File: src/rtl/mov_sprite_pkg.sv
// rtl/mov_sprite_pkg.sv - shared constants, records and state enum for the moving-sprite line scanner (option macro: MOV_SPRITE_FLIP_EN)
package mov_sprite_pkg;

  localparam int NUM_ENTRIES_DEFAULT = 8;
  localparam int LINE_SLOTS_DEFAULT  = 4;
  localparam int SPRITE_SIZE         = 16;

  // One attribute table entry; the mirror bit only exists when flipping is built in.
  typedef struct packed {
    logic [9:0] xpos;
    logic [9:0] ypos;
    logic [5:0] sel;
    logic       enable;
`ifdef MOV_SPRITE_FLIP_EN
    logic       flip;
`endif
  } sprite_attr_t;

  // One entry of the per-line sprite list (shadow and active lists share this shape).
  typedef struct packed {
    logic [9:0] xpos;
    logic [5:0] sel;
    logic [3:0] row;
`ifdef MOV_SPRITE_FLIP_EN
    logic       flip;
`endif
  } line_slot_t;

  typedef enum logic [1:0] {
    IDLE = 2'd0,
    SCAN = 2'd1,
    DONE = 2'd2
  } scan_state_t;

  // True when pos lies in [origin, origin+SPRITE_SIZE); 11-bit compare so a sprite
  // near the bottom/right edge never wraps back to coordinate 0.
  function automatic logic in_span(input logic [9:0] pos, input logic [9:0] origin);
    logic [10:0] p;
    logic [10:0] o;
    p = {1'b0, pos};
    o = {1'b0, origin};
    return (p >= o) && (p < (o + 11'(SPRITE_SIZE)));
  endfunction

endpackage

File: src/rtl/mov_sprite_attr_table.sv
// rtl/mov_sprite_attr_table.sv - sprite attribute register table, one write port and one combinational read port
module mov_sprite_attr_table
  import mov_sprite_pkg::*;
#(
  parameter int NUM_ENTRIES = NUM_ENTRIES_DEFAULT,
  parameter int IDX_W       = 3
) (
  input  logic             clock,
  input  logic             reset,
  input  logic             wr_en,
  input  logic [2:0]       wr_index,
  input  sprite_attr_t     wr_attr,
  input  logic [IDX_W-1:0] rd_index,
  output sprite_attr_t     rd_attr
);

  sprite_attr_t table_q [NUM_ENTRIES];

  // Reset only hides entries; positions and patterns keep whatever they held.
  always_ff @(posedge clock) begin
    if (reset) begin
      for (int i = 0; i < NUM_ENTRIES; i++) begin
        table_q[i].enable <= 1'b0;
      end
    end else if (wr_en && (32'(wr_index) < NUM_ENTRIES)) begin
      table_q[wr_index] <= wr_attr;
    end
  end

  // Read returns the pre-write value, so a same-cycle write never disturbs the scan.
  always_comb begin
    rd_attr = table_q[rd_index];
  end

endmodule

File: src/rtl/mov_sprite_scan.sv
// rtl/mov_sprite_scan.sv - per-line sprite evaluation and pixel request pipeline (option macro: MOV_SPRITE_FLIP_EN)
module mov_sprite_scan
  import mov_sprite_pkg::*;
#(
  parameter int NUM_ENTRIES = NUM_ENTRIES_DEFAULT,
  parameter int LINE_SLOTS  = LINE_SLOTS_DEFAULT
) (
  input  logic       clock,
  input  logic       reset,
  input  logic       wr_en,
  input  logic [2:0] wr_index,
  input  logic [9:0] wr_xpos,
  input  logic [9:0] wr_ypos,
  input  logic [5:0] wr_sel,
  input  logic       wr_enable,
  input  logic       wr_flip,
  input  logic       line_start,
  input  logic [9:0] line_num,
  input  logic [9:0] hcount,
  input  logic       pixel_valid,
  output logic [5:0] spr_select,
  output logic [3:0] spr_x,
  output logic [3:0] spr_y,
  input  logic [1:0] spr_data,
  input  logic       spr_men,
  output logic [1:0] pix_out,
  output logic       pix_hit,
  output logic       overflow
);

  localparam int IDX_W = (NUM_ENTRIES > 1) ? $clog2(NUM_ENTRIES) : 1;
  localparam int CNT_W = $clog2(LINE_SLOTS + 1);
  localparam logic [IDX_W-1:0] LAST_IDX = IDX_W'(NUM_ENTRIES - 1);

  scan_state_t      state_q;
  scan_state_t      state_d;
  logic [IDX_W-1:0] scan_idx;
  logic [9:0]       line_q;
  sprite_attr_t     wr_attr;
  sprite_attr_t     scan_attr;
  logic             scan_hit;
  line_slot_t       new_slot;
  line_slot_t       shadow_slot [LINE_SLOTS];
  logic [CNT_W-1:0] shadow_cnt;
  line_slot_t       active_slot [LINE_SLOTS];
  logic [LINE_SLOTS-1:0] active_valid;
  logic             look_hit;
  line_slot_t       look_slot;
  logic [3:0]       look_col;
  logic             req_hit;

`ifndef MOV_SPRITE_FLIP_EN
  logic unused_flip;
  assign unused_flip = wr_flip;
`endif

  // Gather the write-port fields into one table record.
  always_comb begin
    wr_attr        = '0;
    wr_attr.xpos   = wr_xpos;
    wr_attr.ypos   = wr_ypos;
    wr_attr.sel    = wr_sel;
    wr_attr.enable = wr_enable;
`ifdef MOV_SPRITE_FLIP_EN
    wr_attr.flip   = wr_flip;
`endif
  end

  mov_sprite_attr_table #(
    .NUM_ENTRIES (NUM_ENTRIES),
    .IDX_W       (IDX_W)
  ) u_attr_table (
    .clock    (clock),
    .reset    (reset),
    .wr_en    (wr_en),
    .wr_index (wr_index),
    .wr_attr  (wr_attr),
    .rd_index (scan_idx),
    .rd_attr  (scan_attr)
  );

  // FSM state register.
  always_ff @(posedge clock) begin
    if (reset) begin
      state_q <= IDLE;
    end else begin
      state_q <= state_d;
    end
  end

  // FSM next state; line_start restarts the scan from any state.
  always_comb begin
    state_d = state_q;
    case (state_q)
      IDLE:    state_d = IDLE;
      SCAN:    if (scan_idx == LAST_IDX) state_d = DONE;
      DONE:    state_d = IDLE;
      default: state_d = IDLE;
    endcase
    if (line_start) begin
      state_d = SCAN;
    end
  end

  // Vertical hit test for the entry under the scan counter and its list record.
  always_comb begin
    scan_hit      = scan_attr.enable && in_span(line_q, scan_attr.ypos);
    new_slot      = '0;
    new_slot.xpos = scan_attr.xpos;
    new_slot.sel  = scan_attr.sel;
    new_slot.row  = line_q[3:0] - scan_attr.ypos[3:0];
`ifdef MOV_SPRITE_FLIP_EN
    new_slot.flip = scan_attr.flip;
`endif
  end

  // Scan counter and shadow list build; extra hits are dropped and flagged.
  always_ff @(posedge clock) begin
    if (reset) begin
      scan_idx   <= '0;
      line_q     <= '0;
      shadow_cnt <= '0;
      overflow   <= 1'b0;
    end else if (line_start) begin
      scan_idx   <= '0;
      line_q     <= line_num;
      shadow_cnt <= '0;
      overflow   <= 1'b0;
    end else if (state_q == SCAN) begin
      scan_idx <= scan_idx + IDX_W'(1);
      if (scan_hit) begin
        if (shadow_cnt < CNT_W'(LINE_SLOTS)) begin
          for (int i = 0; i < LINE_SLOTS; i++) begin
            if (CNT_W'(i) == shadow_cnt) begin
              shadow_slot[i] <= new_slot;
            end
          end
          shadow_cnt <= shadow_cnt + CNT_W'(1);
        end else begin
          overflow <= 1'b1;
        end
      end
    end
  end

  // Publish the finished shadow list to the active list during DONE only.
  always_ff @(posedge clock) begin
    if (reset) begin
      active_valid <= '0;
    end else if ((state_q == DONE) && !line_start) begin
      for (int i = 0; i < LINE_SLOTS; i++) begin
        active_slot[i]  <= shadow_slot[i];
        active_valid[i] <= (CNT_W'(i) < shadow_cnt);
      end
    end
  end

  // Horizontal lookup: lowest active slot covering hcount wins, even if it turns out transparent.
  always_comb begin
    look_hit  = 1'b0;
    look_slot = '0;
    for (int i = LINE_SLOTS - 1; i >= 0; i--) begin
      if (active_valid[i] && in_span(hcount, active_slot[i].xpos)) begin
        look_hit  = 1'b1;
        look_slot = active_slot[i];
      end
    end
    look_hit = look_hit && pixel_valid;
    look_col = hcount[3:0] - look_slot.xpos[3:0];
`ifdef MOV_SPRITE_FLIP_EN
    if (look_slot.flip) begin
      look_col = 4'd15 - look_col;
    end
`endif
  end

  // Stage 1: memory request; a miss presents all-zero fields with req_hit low.
  always_ff @(posedge clock) begin
    if (reset || !look_hit) begin
      req_hit    <= 1'b0;
      spr_select <= '0;
      spr_x      <= '0;
      spr_y      <= '0;
    end else begin
      req_hit    <= 1'b1;
      spr_select <= look_slot.sel;
      spr_x      <= look_col;
      spr_y      <= look_slot.row;
    end
  end

  // Stage 2: colour 0 and masked memory responses are transparent.
  always_ff @(posedge clock) begin
    if (reset) begin
      pix_hit <= 1'b0;
      pix_out <= '0;
    end else if (req_hit && spr_men && (spr_data != 2'd0)) begin
      pix_hit <= 1'b1;
      pix_out <= spr_data;
    end else begin
      pix_hit <= 1'b0;
      pix_out <= '0;
    end
  end

endmodule

File: config.mk
export PLATFORM = ihp-sg13g2
export DESIGN_NAME = mov_sprite_scan
export DESIGN_NICKNAME = d
export VERILOG_FILES = /design/src/rtl/mov_sprite_pkg.sv /design/src/rtl/mov_sprite_attr_table.sv /design/src/rtl/mov_sprite_scan.sv
export SDC_FILE = /design/constraint.sdc
export NUM_CORES = 1
export LEC_CHECK = 0
export BUFFER_PORTS_ARGS = -buffer_cell sg13g2_buf_2
export CAP_MARGIN = 20
export CORE_ASPECT_RATIO = 0.5
export CORE_MARGIN = 20
export CORE_UTILIZATION = 61
export CTS_CLUSTER_DIAMETER = 120
export DETAILED_ROUTE_END_ITERATION = 12
export PLACE_DENSITY = 0.82
export RECOVER_POWER = 100
export SYNTH_ARGS = -nofsm -noshare
export SYNTH_HDL_FRONTEND = slang
export SYNTH_SLANG_ARGS = --single-unit
File: constraint.sdc
create_clock -name clock -period 3.3 [get_ports clock]
set_clock_uncertainty 0.2 [all_clocks]
set_input_delay 0.495 -clock clock [delete_from_list [all_inputs] [get_ports clock]]
set_output_delay 0.495 -clock clock [all_outputs]
set_load 0.02 [all_outputs]
# After elaboration in Yosys (flattened, before gate mapping)
# Memory sizes are Yosys's and may differ from the RTL's. A register that Yosys moved wholly into a read port is not among the register bits.
# Cells that the tools add are included.
# op_classes
reduce_logical	28
bitwise_logic	3
n_eq_ne	7
mux	63
n_lt_le_gt_ge	15
add_sub_neg	9
# op_table
cell	n
$mux W20	3
$reduce_or A20 Y1	3
$mux W14	4
$add A10 B5 Y11 const B	5
$lt A10 B11 Y1	5
$ge A10 B10 Y1	5
$mux W1	48
$mux W27	1
$reduce_or A27 Y1	1
$logic_and A1 B1 Y1	14
$mux W3	3
$mux W2	4
$sub A4 B4 Y4	2
$add A3 B1 Y3 const B	2
$eq A2 B3 Y1 const A	2
$lt A1 B3 Y1 const A	2
$lt A2 B3 Y1 const A	2
$reduce_and A3 Y1	2
$reduce_or A2 Y1	2
$eq A1 B3 Y1 const A	1
$eq A3 B3 Y1 const B	1
$logic_not A3 Y1	1
$lt A3 B3 Y1 const B	1
$ne A3 B3 Y1 const B	1
other kinds (7)	10
# totals
mem_count	3
out_inout_bits	18
wordCells	141
mem_bits_rw	376
input_bits	59
reg_bits	41
# memory_table
memory	words	width	read_ports	rd_clocked_by_memory_dff	wr	line_no	source
u_attr_table.table_q	8	27	1	1	8	mov_sprite_attr_table.sv:17	sprite_attr_t table_q [NUM_ENTRIES];
active_slot	4	20	4	0	4	mov_sprite_scan.sv:45	line_slot_t active_slot [LINE_SLOTS];
shadow_slot	4	20	4	0	1	mov_sprite_scan.sv:43	line_slot_t shadow_slot [LINE_SLOTS];

# Longest topological paths before layout
# Gate-level depths: netlist (run 1).
# depth
depth_word	13
ltp_mapped	19
ltp_nobuf	13

# Hierarchy
# Synthesis (run 1) repeated with hierarchy kept, for this count alone.
# hier_totals
hier_cells	1574
area_unflattened_um2	37171.2
# by_module_without_submodules
module	cells_per_inst	area_per_inst_um2	seq_area_each_um2	n_inst
mov_sprite_scan	972	18805.9	9846.7	1
mov_sprite_attr_table	602	18365.4	10581.6	1

# Worst setup path before layout (run 1)
# Ideal clock, no wire load.
# synth_timing
kind	input to register
from	in hcount[0]
to	reg spr_x[3]
n_path_buf	4
t_required_ps	2978
arrival_ps	2287
path_slack_ps	691
path_stages	17
path_cell_list	buf_8 -> nor2b_1 -> buf_4 -> a221oi_1 -> nand4_1 -> nand2_1 -> a21oi_1 -> or4_1 -> buf_2 -> or4_1 -> a221oi_1 -> buf_2 -> a22oi_1 -> o21ai_1 -> nand4_1 -> xnor2_1 -> nor2_1
# synth_via
elab_chain_len	10
# synth_lines
element	line_no	source
start: declaration	mov_sprite_scan.sv:19	input logic [9:0] hcount,
branches (longest 10 deep; another with $lt A10 B11 Y1)	n/a	
end signal: assignment	mov_sprite_scan.sv:187	spr_x <= look_col;
end: declaration	mov_sprite_scan.sv:22	output logic [3:0] spr_x,
# Parallel ways; which one is timed is not known.
# A chain may end at the register's enable or synchronous reset.

==> metrics, run 1 <==
Syn Inst Count=1637; wl on Metal2=32000 um; layout net count=2193; most frequent cells in the layout=dfrbpq_1 (420), tiehi (420), mux2_1 (396); GPL Wtd Cong=0.479; Synth Area per Inst=22.6 um2; Die Width=389 um; Detailed Route WL=60100 um; Synth top area share=55.5%; non-filler cells, final=2136; Area Overhead vs Synth=15.5%; Setup Viol. Count Final=0; Die ar.=83300 um2; unrepaired setup endpoints after global routing=no; post-route clock period utilization=93.5%; vias in the first global route=13414; CP top delay family=simple AND/OR/NAND/NOR gates; clock latency at the later pin of the worst-skew pair=0.28 ns; die height=214 um; CTS root buffer=buf_16; total global-route track usage=9.37%; ANT nets after route=0; Fin. Hold Viols=0; largest net degree at the start of global routing=9; Netlist Area Pre-Place=37100 um2; top_reg_cell synth=dfrbpq_1; TAP cells=0; total gr overflow=0; DRT Pass-1 Iters=4; FP Rows=45; critical path cell sequence=buf_1 -> mux4_1 -> nand3_1 -> and2_1 -> nor3_2 -> a21oi_1 -> or2_1 -> a221oi_1 -> o21ai_1 -> a22oi_1 -> and2_1 -> nor2b_2 -> nand3_1 -> buf_1 -> mux2_1; DRT iter0 DRCs=615; largest area contributor in the netlist=dfrbpq_1; worst-path maximum fanout=8; share of layout cells above drive strength 1=6.60%; clock sink total=420; fmax=324 MHz; WP buf/inv=2; IO Port Bufs=75; # Max-Cap Violations=0; Metal4 WL=1400 um; WS Path Type=reg -> reg; post-synthesis sequential area ratio=55.5%; Slew HR=66.8%; synth top area cells=dfrbpq_1 (56%), mux2_1 (19%), mux4_1 (5.6%), buf_1 (2.3%), o21ai_1 (1.9%); vias per cell=5.88; DR top layer=Metal4; pins over their fanout limit=0; clock tree buffer depth=3; WP data arrival=3.04 ns; wire length per cell=28.1 um; Max stage delay on crit path=0.35 ns; PD cells=306 nW/um2; H-tree Lvls=3; Leak=1330 nW; final number of max-transition violations=0; startpoint type of the worst setup path=flop; Period minus WS final=3.08 ns; n_diodes=0; cts hold-fix bufs=0; Slowest-stage cell, CP=dfrbpq_1; hpwl dp=43900 um; final setup TNS=0 ns; Initial Util=62.6%; Residual DRC=0; Yosys reg bits=420; Worst-Margin Slew=0.832 ns; placed insts=2070; first-pass GRT wire length=92900 um; Hold Path Class=reg -> reg; Worst Path Required=3.26 ns; run status=completed; Synth Warn #=1; CP Capture Type=flop; I/O pins=77; Cell variety after synth=39; CTS tree=done; routed length on Metal3=26800 um; total CTS buffers=62; initial antenna violation count=0; CTS clk-pin slew, worst paths=0.02 ns; Core Box Area=59200 um2; maximum VDD drop=4.22 mV; vias=12561
cell type report:
type                       count  area, um2
clock buffer                  65       2950
timing repair buffer         192       1530
fill                        2360      16400
multi-input combinational    989      14400
tie                          420       3050
inverter                      49        290
clock inverter                 1       10.9
sequential                   420      20600
synthesized netlist by cell type (6+ instances only):
| library cell | instances |
|---|---|
| inv_2 | 7 |
| and2_1 | 24 |
| nor2b_1 | 19 |
| o21ai_1 | 78 |
| and3_1 | 6 |
| buf_8 | 12 |
| mux4_1 | 54 |
| xor2_1 | 7 |
| buf_4 | 23 |
| nand3_1 | 20 |
| a21oi_1 | 58 |
| buf_2 | 24 |
| nand4_1 | 8 |
| a22oi_1 | 21 |
| dfrbpq_1 | 420 |
| buf_1 | 117 |
| nor3_1 | 18 |
| nand2b_1 | 36 |
| a221oi_1 | 22 |
| mux2_1 | 396 |
| or4_1 | 7 |
| inv_1 | 40 |
| xnor2_1 | 24 |
| nor2_1 | 73 |
| or2_1 | 6 |
| nand2_1 | 74 |
| nor4_1 | 16 |
power by group:
| part | internal (mW) | switching [mW] |
|---|---|---|
| clock network | 2.86 | 1.45 |
| logic | 0.509 | 0.428 |
| registers | 7.66 | 0.205 |
metal layers:
metal | global-route usage (%) | vias to the layer above
Metal5 | 0 | -
Metal3 | 15.3 | 234
Metal1 | - | 6726
Metal4 | 0.103 | 0
Metal2 | 22.8 | 5601
tightest hold or removal path: cells and delay by family, from the launching register on:
kind            cells  cell delay [ns]
simple gates        1             0.03
flops               1             0.17
compound gates      1             0.04
worst paths after layout:
kind            start           endpoint  slack, ns  cells past startpoint
max              flop  shadow_slot[3][0]       0.22                     15
min          overflow           overflow       0.08                      2
max reg2reg      flop  shadow_slot[3][0]       0.22                     15
min reg2reg  overflow           overflow       0.08                      2
cell families after synthesis:
logic type	synth area share, %
other	0.0196
AO/OA/AOI/OAI	5.02
XOR/XNOR	1.21
multiplexers	25.1
flip-flops	55.5
buffers and inverters	5.57
AND/OR/NAND/NOR	7.59
timing repair:
item / 4_1_cts / 5_1_grt
setup buffers: 0 / 0
gates resized for setup: 0 / 1
endpoints found under the setup margin: 0 / 8
stage by stage:
stage	setup WS [ns]	utilization (%)	hold WS, ns	cell area, um2	power, mW
floorplan	0.691	-	0.0705	40100	8.59
global placement	0.205	67.5	0.0735	39900	8.80
detailed placement	0.143	67.5	0.0818	39900	8.84
CTS	0.162	72.5	0.0837	42900	13.1
global route	0.0130	72.3	0.106	42800	13.5
finish	0.216	72.3	0.0845	42800	13.1
state kept, by name, summed over array words and instances, names as in the netlist, 2 cells and up, named ones only:
name	count
active_slot	80
active_valid	4
line_q	10
pix_out	2
scan_idx	3
shadow_cnt	3
shadow_slot	80
spr_select	6
spr_x	4
spr_y	4
state_q	2
u_attr_table.table_q	216
Power figures use the tool's default switching activity.
==> run 2: changes to the inputs <==
--- a/config.mk
+++ b/config.mk
@@ -5,7 +5,8 @@
 export SDC_FILE = /design/constraint.sdc
 export NUM_CORES = 1
 export LEC_CHECK = 0
-export BUFFER_PORTS_ARGS = -buffer_cell sg13g2_buf_2
+export ABC_AREA = 1
+export BUFFER_PORTS_ARGS = -buffer_cell sg13g2_buf_4
 export CAP_MARGIN = 20
 export CORE_ASPECT_RATIO = 0.5
 export CORE_MARGIN = 20
==> run 2 against run 1 <==
Net effect: combinational power is 6.0% higher; maximum frequency is 6.4% higher; global-route usage is 0.92 points higher; largest power group unchanged; synthesized area is 2.0% higher; first-iteration DRC count is 32% higher; critical path type unchanged; clock power is 0.9% higher; clock-buffer cell count stayed put; worst hold slack better by 0.0020 ns; total power hardly changed; flip-flop and latch count stayed put.
==> metrics, run 2 <==
DRT Pass-1 Iters=4 (unchanged); CTS tree=done (unchanged); ANT nets after route=0 (unchanged); final number of max-transition violations=0 (unchanged); PD cells=298 nW/um2 (was 306 nW/um2); switching share of power=17.5% (was 15.8%); cts hold-fix bufs=0 (unchanged); initial antenna violation count=0 (unchanged); clock sink total=420 (unchanged); most frequent cells in the layout=dfrbpq_1 (420), tiehi (420), nand2_1 (383) (was dfrbpq_1 (420), tiehi (420), mux2_1 (396)); Netlist Area Pre-Place=37800 um2 (was 37100 um2); Yosys reg bits=420 (unchanged); vias in the first global route=16480 (was 13414); final setup TNS=0 ns (unchanged); total CTS buffers=62 (unchanged); Internal=10.8 mW (was 11.0 mW); layout net count=3005 (was 2193); critical path cell sequence=inv_8 -> buf_1 -> buf_1 -> a21oi_2 -> o21ai_1 -> a21oi_1 -> a21oi_1 -> xnor2_1 -> nor2_1 -> a21oi_1 -> nand2_1 -> nand2_1 -> nand2_1 -> nand2_1 -> nand2_1 -> nand2_2 -> nand2_2 -> nand2_2 -> nor2b_2 -> buf_8 -> buf_2 -> nand2_1 -> o21ai_1 (was buf_1 -> mux4_1 -> nand3_1 -> and2_1 -> nor3_2 -> a21oi_1 -> or2_1 -> a221oi_1 -> o21ai_1 -> a22oi_1 -> and2_1 -> nor2b_2 -> nand3_1 -> buf_1 -> mux2_1); CP top delay family=simple AND/OR/NAND/NOR gates (unchanged); I/O pins=77 (unchanged); Area Overhead vs Synth=16.6% (was 15.5%); unrepaired setup endpoints after global routing=no (unchanged); Die Width=392 um (was 389 um); Core Box Area=59800 um2 (was 59200 um2); clock tree buffer depth=3 (unchanged); Max stage delay on crit path=0.29 ns (was 0.35 ns); vias=16401 (was 12561); share of layout cells above drive strength 1=7.09% (was 6.60%); post-synthesis sequential area ratio=54.4% (was 55.5%); Worst Path Required=3.25 ns (was 3.26 ns); pins over their fanout limit=0 (unchanged); n_diodes=0 (unchanged); Residual DRC=0 (unchanged); fmax=345 MHz (was 324 MHz); Resized Gates After CTS=0 (unchanged); total gr overflow=0 (unchanged); Net Sw Power=2.29 mW (was 2.08 mW); startpoint type of the worst setup path=flop (unchanged); Hold Path Class=reg -> reg (unchanged); routed length on Metal3=30600 um (was 26800 um); Period minus WS final=2.90 ns (was 3.08 ns); most common cell in the synthesized netlist=dfrbpq_1 (unchanged); vias per cell=5.56 (was 5.88); TAP cells=0 (unchanged); Cell variety after synth=32 (was 39); H-tree Lvls=3 (unchanged); max FFs per register=216 (unchanged); Setup Viol. Count Final=0 (unchanged); maximum VDD drop=7.45 mV (was 4.22 mV); Reg power frac=59.2% (was 60.0%); first-pass GRT wire length=107000 um (was 92900 um); final hold slack=0.0865 ns (was 0.0845 ns); Synth Warn #=1 (unchanged); Logic pwr share=7.6% (was 7.1%); Leak=1280 nW (was 1330 nW); reg2reg end=shadow_slot[0][3] (was shadow_slot[3][0]); DRT iter0 DRCs=814 (was 615); largest area contributor in the netlist=dfrbpq_1 (unchanged); IO Port Bufs=75 (unchanged); CP Capture Type=flop (unchanged); Worst-Margin Slew=0.518 ns (was 0.832 ns); hpwl dp=51500 um (was 43900 um); GPL Wtd Cong=0.467 (was 0.479); WP buf/inv=5 (was 2); WP data arrival=2.85 ns (was 3.04 ns); Largest Register=u_attr_table.table_q (unchanged); Detailed Route WL=68400 um (was 60100 um); Slowest-stage cell, CP=a21oi_1 (was dfrbpq_1); wl on Metal2=36000 um (was 32000 um); Synth top area share=54.4% (was 55.5%); Worst path most repeated cell=nand2_1; wire length per cell=23.2 um (was 28.1 um); post-CTS setup buffer count=0 (unchanged); Syn Inst Count=2353 (was 1637); flop2flop setup slack=0.40 ns (was 0.22 ns); hold path depth=2 (unchanged); Slew HR=79.4% (was 66.8%); Initial Util=63.2% (was 62.6%); CTS root buffer=buf_16 (unchanged); run status=completed (unchanged); Worst Hold Launch=u_attr_table.table_q[6][13] (was overflow); largest net degree at the start of global routing=9 (unchanged); # Max-Cap Violations=0 (unchanged); Die ar.=84700 um2 (was 83300 um2); synth top area cells=dfrbpq_1 (54%), o21ai_1 (8.9%), nand2_1 (7.0%), a21oi_1 (4.1%), nor2_1 (4.0%) (was dfrbpq_1 (56%), mux2_1 (19%), mux4_1 (5.6%), buf_1 (2.3%), o21ai_1 (1.9%)); CTS clk-pin slew, worst paths=0.03 ns (was 0.02 ns); Metal4 WL=1720 um (was 1400 um); worst-path maximum fanout=8 (unchanged); top_reg_cell synth=dfrbpq_1 (unchanged); die height=216 um (was 214 um); FP Rows=45 (unchanged); cells on worst reg2reg path=23 (was 15); Fin. Hold Viols=0 (unchanged); clock share of power=33.2% (was 32.9%); clock latency at the later pin of the worst-skew pair=0.29 ns (was 0.28 ns); Hold Crit Endpoint=u_attr_table.table_q[6][13] (was overflow); Synth Area per Inst=16.1 um2 (was 22.6 um2); top flop regs=u_attr_table.table_q x216, active_slot x80, shadow_slot x80 (unchanged); post-route clock period utilization=87.9% (was 93.5%); Commonest cells post-synth=dfrbpq_1 (420), o21ai_1 (369), nand2_1 (363), inv_1 (210), nor2_1 (210) (was dfrbpq_1 (420), mux2_1 (396), buf_1 (117), o21ai_1 (78), nand2_1 (74)); total global-route track usage=10.3% (was 9.37%); WS Path Type=reg -> reg (unchanged)
-- run 2: changes by cell type in the layout (fill, tap and decap cells not counted), sizes merged, moves of 15 or more --
cell | before | now
o21ai | 78 | 369
nand2b | 36 | 85
nor4 | 17 | 0
mux2 | 398 | 33
mux4 | 54 | 0
buf | 257 | 338
and2 | 24 | 4
nor2 | 73 | 216
a22oi | 21 | 37
nand2 | 74 | 419
nand4 | 8 | 23
nand3 | 20 | 87
a21oi | 59 | 203
inv | 50 | 220
-- run 2: how the worst max path moves through the flow --
stage | start | to | slack [ns] | depth (start not counted)
final | flop | shadow_slot[0][3] | 0.40 | 23
after global routing | flop | shadow_slot[2][17] | 0.15 | 23
after global placement | flop | shadow_slot[0][3] | 0.61 | 20
after detailed placement | flop | shadow_slot[0][3] | 0.56 | 20
after CTS | flop | shadow_slot[0][3] | 0.54 | 20
after floorplan | hcount[3] | spr_x[3] | 1.19 | 23
-- run 2: worst reg2reg max path, delay by kind of cell (launching register included) --
| kind | cells | stage delay, ns |
|---|---|---|
| AOI/OAI and AO/OA | 6 | 0.62 |
| xor gates and xnor gates | 1 | 0.18 |
| buffers and inverters | 5 | 0.71 |
| and+or+nand+nor | 11 | 0.80 |
| DFF | 1 | 0.27 |
-- run 2: stage by stage --
stage	instance area [um2]	power (mW)	instances	util (%)	worst slack [ns]
finish	44100	13.1	2948	73.6	0.401
CTS	44300	13.1	2948	74.0	0.541
detailed placement	41400	8.79	2882	69.1	0.556
global placement	41400	8.72	2882	69.1	0.609
global route	44100	13.5	2948	73.6	0.148
floorplan	40800	8.48	2772	-	1.19
-- run 2: routing by layer --
| metal | part of all wire [%] | global-route usage [%] |
|---|---|---|
| Metal2 | 53 | 24.8 |
| Metal3 | 45 | 17.0 |
| Metal4 | 2.5 | 0.0345 |
| Metal5 | 0 | 0 |
-- run 2: cells by family (layout without fill, tap and decap cells) --
| kind of cell | count (synthesis) | after routing | synth area share, % |
|---|---|---|---|
| flops | 420 | 420 | 54.4 |
| compound gates | 623 | 623 | 15.8 |
| buf+inv | 383 | 559 | 8.70 |
| simple gates | 870 | 870 | 18.6 |
| other cells | 1 | 420 | 0.0192 |
| xor+xnor | 23 | 23 | 0.883 |
| mux | 33 | 33 | 1.58 |
-- run 2: layout make-up --
cell class / count / area (um2)
inverter: 219 / 1230
tie: 420 / 3050
fill: 2586 / 15800
clock inverter: 1 / 10.9
multi-input combinational: 1549 / 13800
clock buffer: 65 / 2950
sequential: 420 / 20600
timing repair buffer: 274 / 2420
-- run 2: power groups by stage --
stage	Sequential [mW]	Clock, mW	Combinational (mW)
5_1_grt	7.80	4.55	1.13
3_3_place_gp	7.80	0	0.927
2_1_floorplan	7.75	0	0.724
4_1_cts	7.76	4.37	0.989
3_5_place_dp	7.81	0	0.974
6_report	7.77	4.35	0.993
==> run 3: changes to the inputs <==
==> constraint.sdc (replaced) <==
create_clock -name clock -period 2.75 [get_ports clock]
set_clock_uncertainty 0.2 [all_clocks]
set_input_delay 0.4125 -clock clock [delete_from_list [all_inputs] [get_ports clock]]
set_output_delay 0.4125 -clock clock [all_outputs]
set_load 0.02 [all_outputs]
==> run 3 against run 2 <==
Net effect: flip-flop and latch count stayed put; critical path depth is 9 lower; clock-buffer cell count stayed put; global-route usage is 0.11 points lower; total power is 20% higher; worst setup slack worse by 0.20 ns; first-iteration DRC count is 6.9% higher; register-to-register slack worse by 0.20 ns; worst hold slack hardly changed; maximum frequency is 14% higher; critical path type unchanged; critical endpoint is now shadow_slot[3][18].
==> metrics, run 3 (synthesis results as in run 2) <==
Initial Util=63.2% (unchanged); Fin. Hold Viols=0 (unchanged); final number of max-transition violations=0 (unchanged); die height=216 um (unchanged); max FFs per register=216 (unchanged); Worst Hold Launch=u_attr_table.table_q[1][20] (was u_attr_table.table_q[6][13]); clock sink total=420 (unchanged); CTS clk-pin slew, worst paths=0.03 ns (about the same); reg2reg end=shadow_slot[3][18] (was shadow_slot[0][3]); largest net degree at the start of global routing=9 (unchanged); run status=completed (unchanged); Leak=1270 nW (was 1280 nW); worst-path maximum fanout=8 (unchanged); hold path depth=2 (unchanged); post-route clock period utilization=92.6% (was 87.9%); cts hold-fix bufs=0 (unchanged); pins over their fanout limit=0 (unchanged); vias in the first global route=16387 (was 16480); vias per cell=5.57 (was 5.56); cells on worst reg2reg path=14 (was 23); Hold Crit Endpoint=u_attr_table.table_q[1][20] (was u_attr_table.table_q[6][13]); total gr overflow=0 (unchanged); Hold Path Class=reg -> reg (unchanged); total global-route track usage=10.2% (was 10.3%); Detailed Route WL=67700 um (was 68400 um); clock tree buffer depth=3 (unchanged); final setup margin=0.203 ns (was 0.401 ns); most common cell after layout, fill and taps aside=tiehi; Die ar.=84700 um2 (unchanged); initial antenna violation count=0 (unchanged); PD cells=354 nW/um2 (was 298 nW/um2); Worst-Margin Slew=0.474 ns (was 0.518 ns); CP Capture Type=flop (unchanged); wire length per cell=22.8 um (was 23.2 um); CTS root buffer=buf_16 (unchanged); total CTS buffers=62 (unchanged); share of layout cells above drive strength 1=8.36% (was 7.09%); GPL Wtd Cong=0.467 (about the same); layout net count=3025 (was 3005); clock latency at the later pin of the worst-skew pair=0.29 ns (about the same); Area Overhead vs Synth=17.7% (was 16.6%); Area after DPL=41700 um2 (was 41400 um2); DRT iter0 DRCs=870 (was 814); Worst Path Required=2.70 ns (was 3.25 ns); n_diodes=0 (unchanged); WP data arrival=2.49 ns (was 2.85 ns); vias=16536 (was 16401); Slew HR=81.1% (was 79.4%); fmax=393 MHz (was 345 MHz); maximum VDD drop=12.1 mV (was 7.45 mV); FP Rows=45 (unchanged); Tot Pwr=15.7 mW (was 13.1 mW); pre-CTS setup slack=0.151 ns (was 0.556 ns); most frequent cells in the layout=tiehi (420), dfrbpq_1 (419), o21ai_1 (369) (was dfrbpq_1 (420), tiehi (420), nand2_1 (383)); Core Box Area=59800 um2 (unchanged); hpwl dp=51400 um (was 51500 um); flop2flop setup slack=0.20 ns (was 0.40 ns); Residual DRC=0 (unchanged); CTS tree=done (unchanged); Largest Register=u_attr_table.table_q (unchanged); top flop regs=u_attr_table.table_q x216, active_slot x80, shadow_slot x80 (unchanged); first-pass GRT wire length=106000 um (was 107000 um); Setup Viol. Count Final=0 (unchanged); final hold slack=0.0864 ns (was 0.0865 ns); I/O pins=77 (unchanged); DRT Pass-1 Iters=4 (unchanged); final setup TNS=0 ns (unchanged); unrepaired setup endpoints after global routing=no (unchanged); IO Port Bufs=75 (unchanged); startpoint type of the worst setup path=flop (unchanged); H-tree Lvls=3 (unchanged); ANT nets after route=0 (unchanged); # Max-Cap Violations=0 (unchanged); Die Width=392 um (unchanged); Period minus WS final=2.55 ns (was 2.90 ns); WS Path Type=reg -> reg (unchanged); TAP cells=0 (unchanged); Design Area, Final=44500 um2 (was 44100 um2)
## run 3: power by group
part | internal (mW) | switching [mW]
registers | 9.10 | 0.219
clock network | 3.44 | 1.77
logic | 0.452 | 0.752
## run 3: worst max path at each step
stage / startpoint / endpoint / slack [ns]
CTS: flop / shadow_slot[2][16] / 0.13
global placement: flop / shadow_slot[2][16] / 0.19
finish: flop / shadow_slot[3][18] / 0.20
global route: flop / shadow_slot[2][5] / 0.005
detailed placement: flop / shadow_slot[2][16] / 0.15
floorplan: hcount[3] / spr_x[3] / 0.72
## run 3: what timing repair did
action | in CTS | in global routing
endpoints found under the setup margin | 0 | 64
gates resized for setup | 0 | 3
setup buffers | 0 | 4
## run 3: layer usage
| metal | vias up | wire length [um] | GRT usage, % |
|---|---|---|---|
| Metal1 | 8829 | - | - |
| Metal2 | 7313 | 35400 | 24.6 |
| Metal3 | 391 | 30000 | 16.8 |
| Metal4 | 3 | 2330 | 0.0394 |
| Metal5 | - | 14 | 0 |
## run 3: through the flow
step | util, % | instances
after floorplan | - | 2772
after global placement | 69.6 | 2898
after detailed placement | 69.6 | 2898
after CTS | 74.6 | 2964
after global routing | 74.3 | 2968
final | 74.3 | 2968
## run 3: final cells by class
class | count | area, um2
clock buffer | 65 | 2950
clock inverter | 1 | 10.9
fill | 2527 | 15400
inverter | 219 | 1230
multi-input combinational | 1549 | 13900
sequential | 420 | 20600
tie | 420 | 3050
timing repair buffer | 294 | 2760
## run 3: worst max-delay path, cell delays in order, from the launching register on
cell and delay [ns]:
dfrbpq_2 0.22, inv_8 0.04, buf_1 0.13, buf_1 0.18
buf_1 0.22, buf_1 0.19, buf_1 0.18, buf_1 0.19
buf_1 0.20, o21ai_1 0.09, o21ai_1 0.10, nor2_1 0.05
nor2b_1 0.19, inv_1 0.11, o21ai_1 0.12
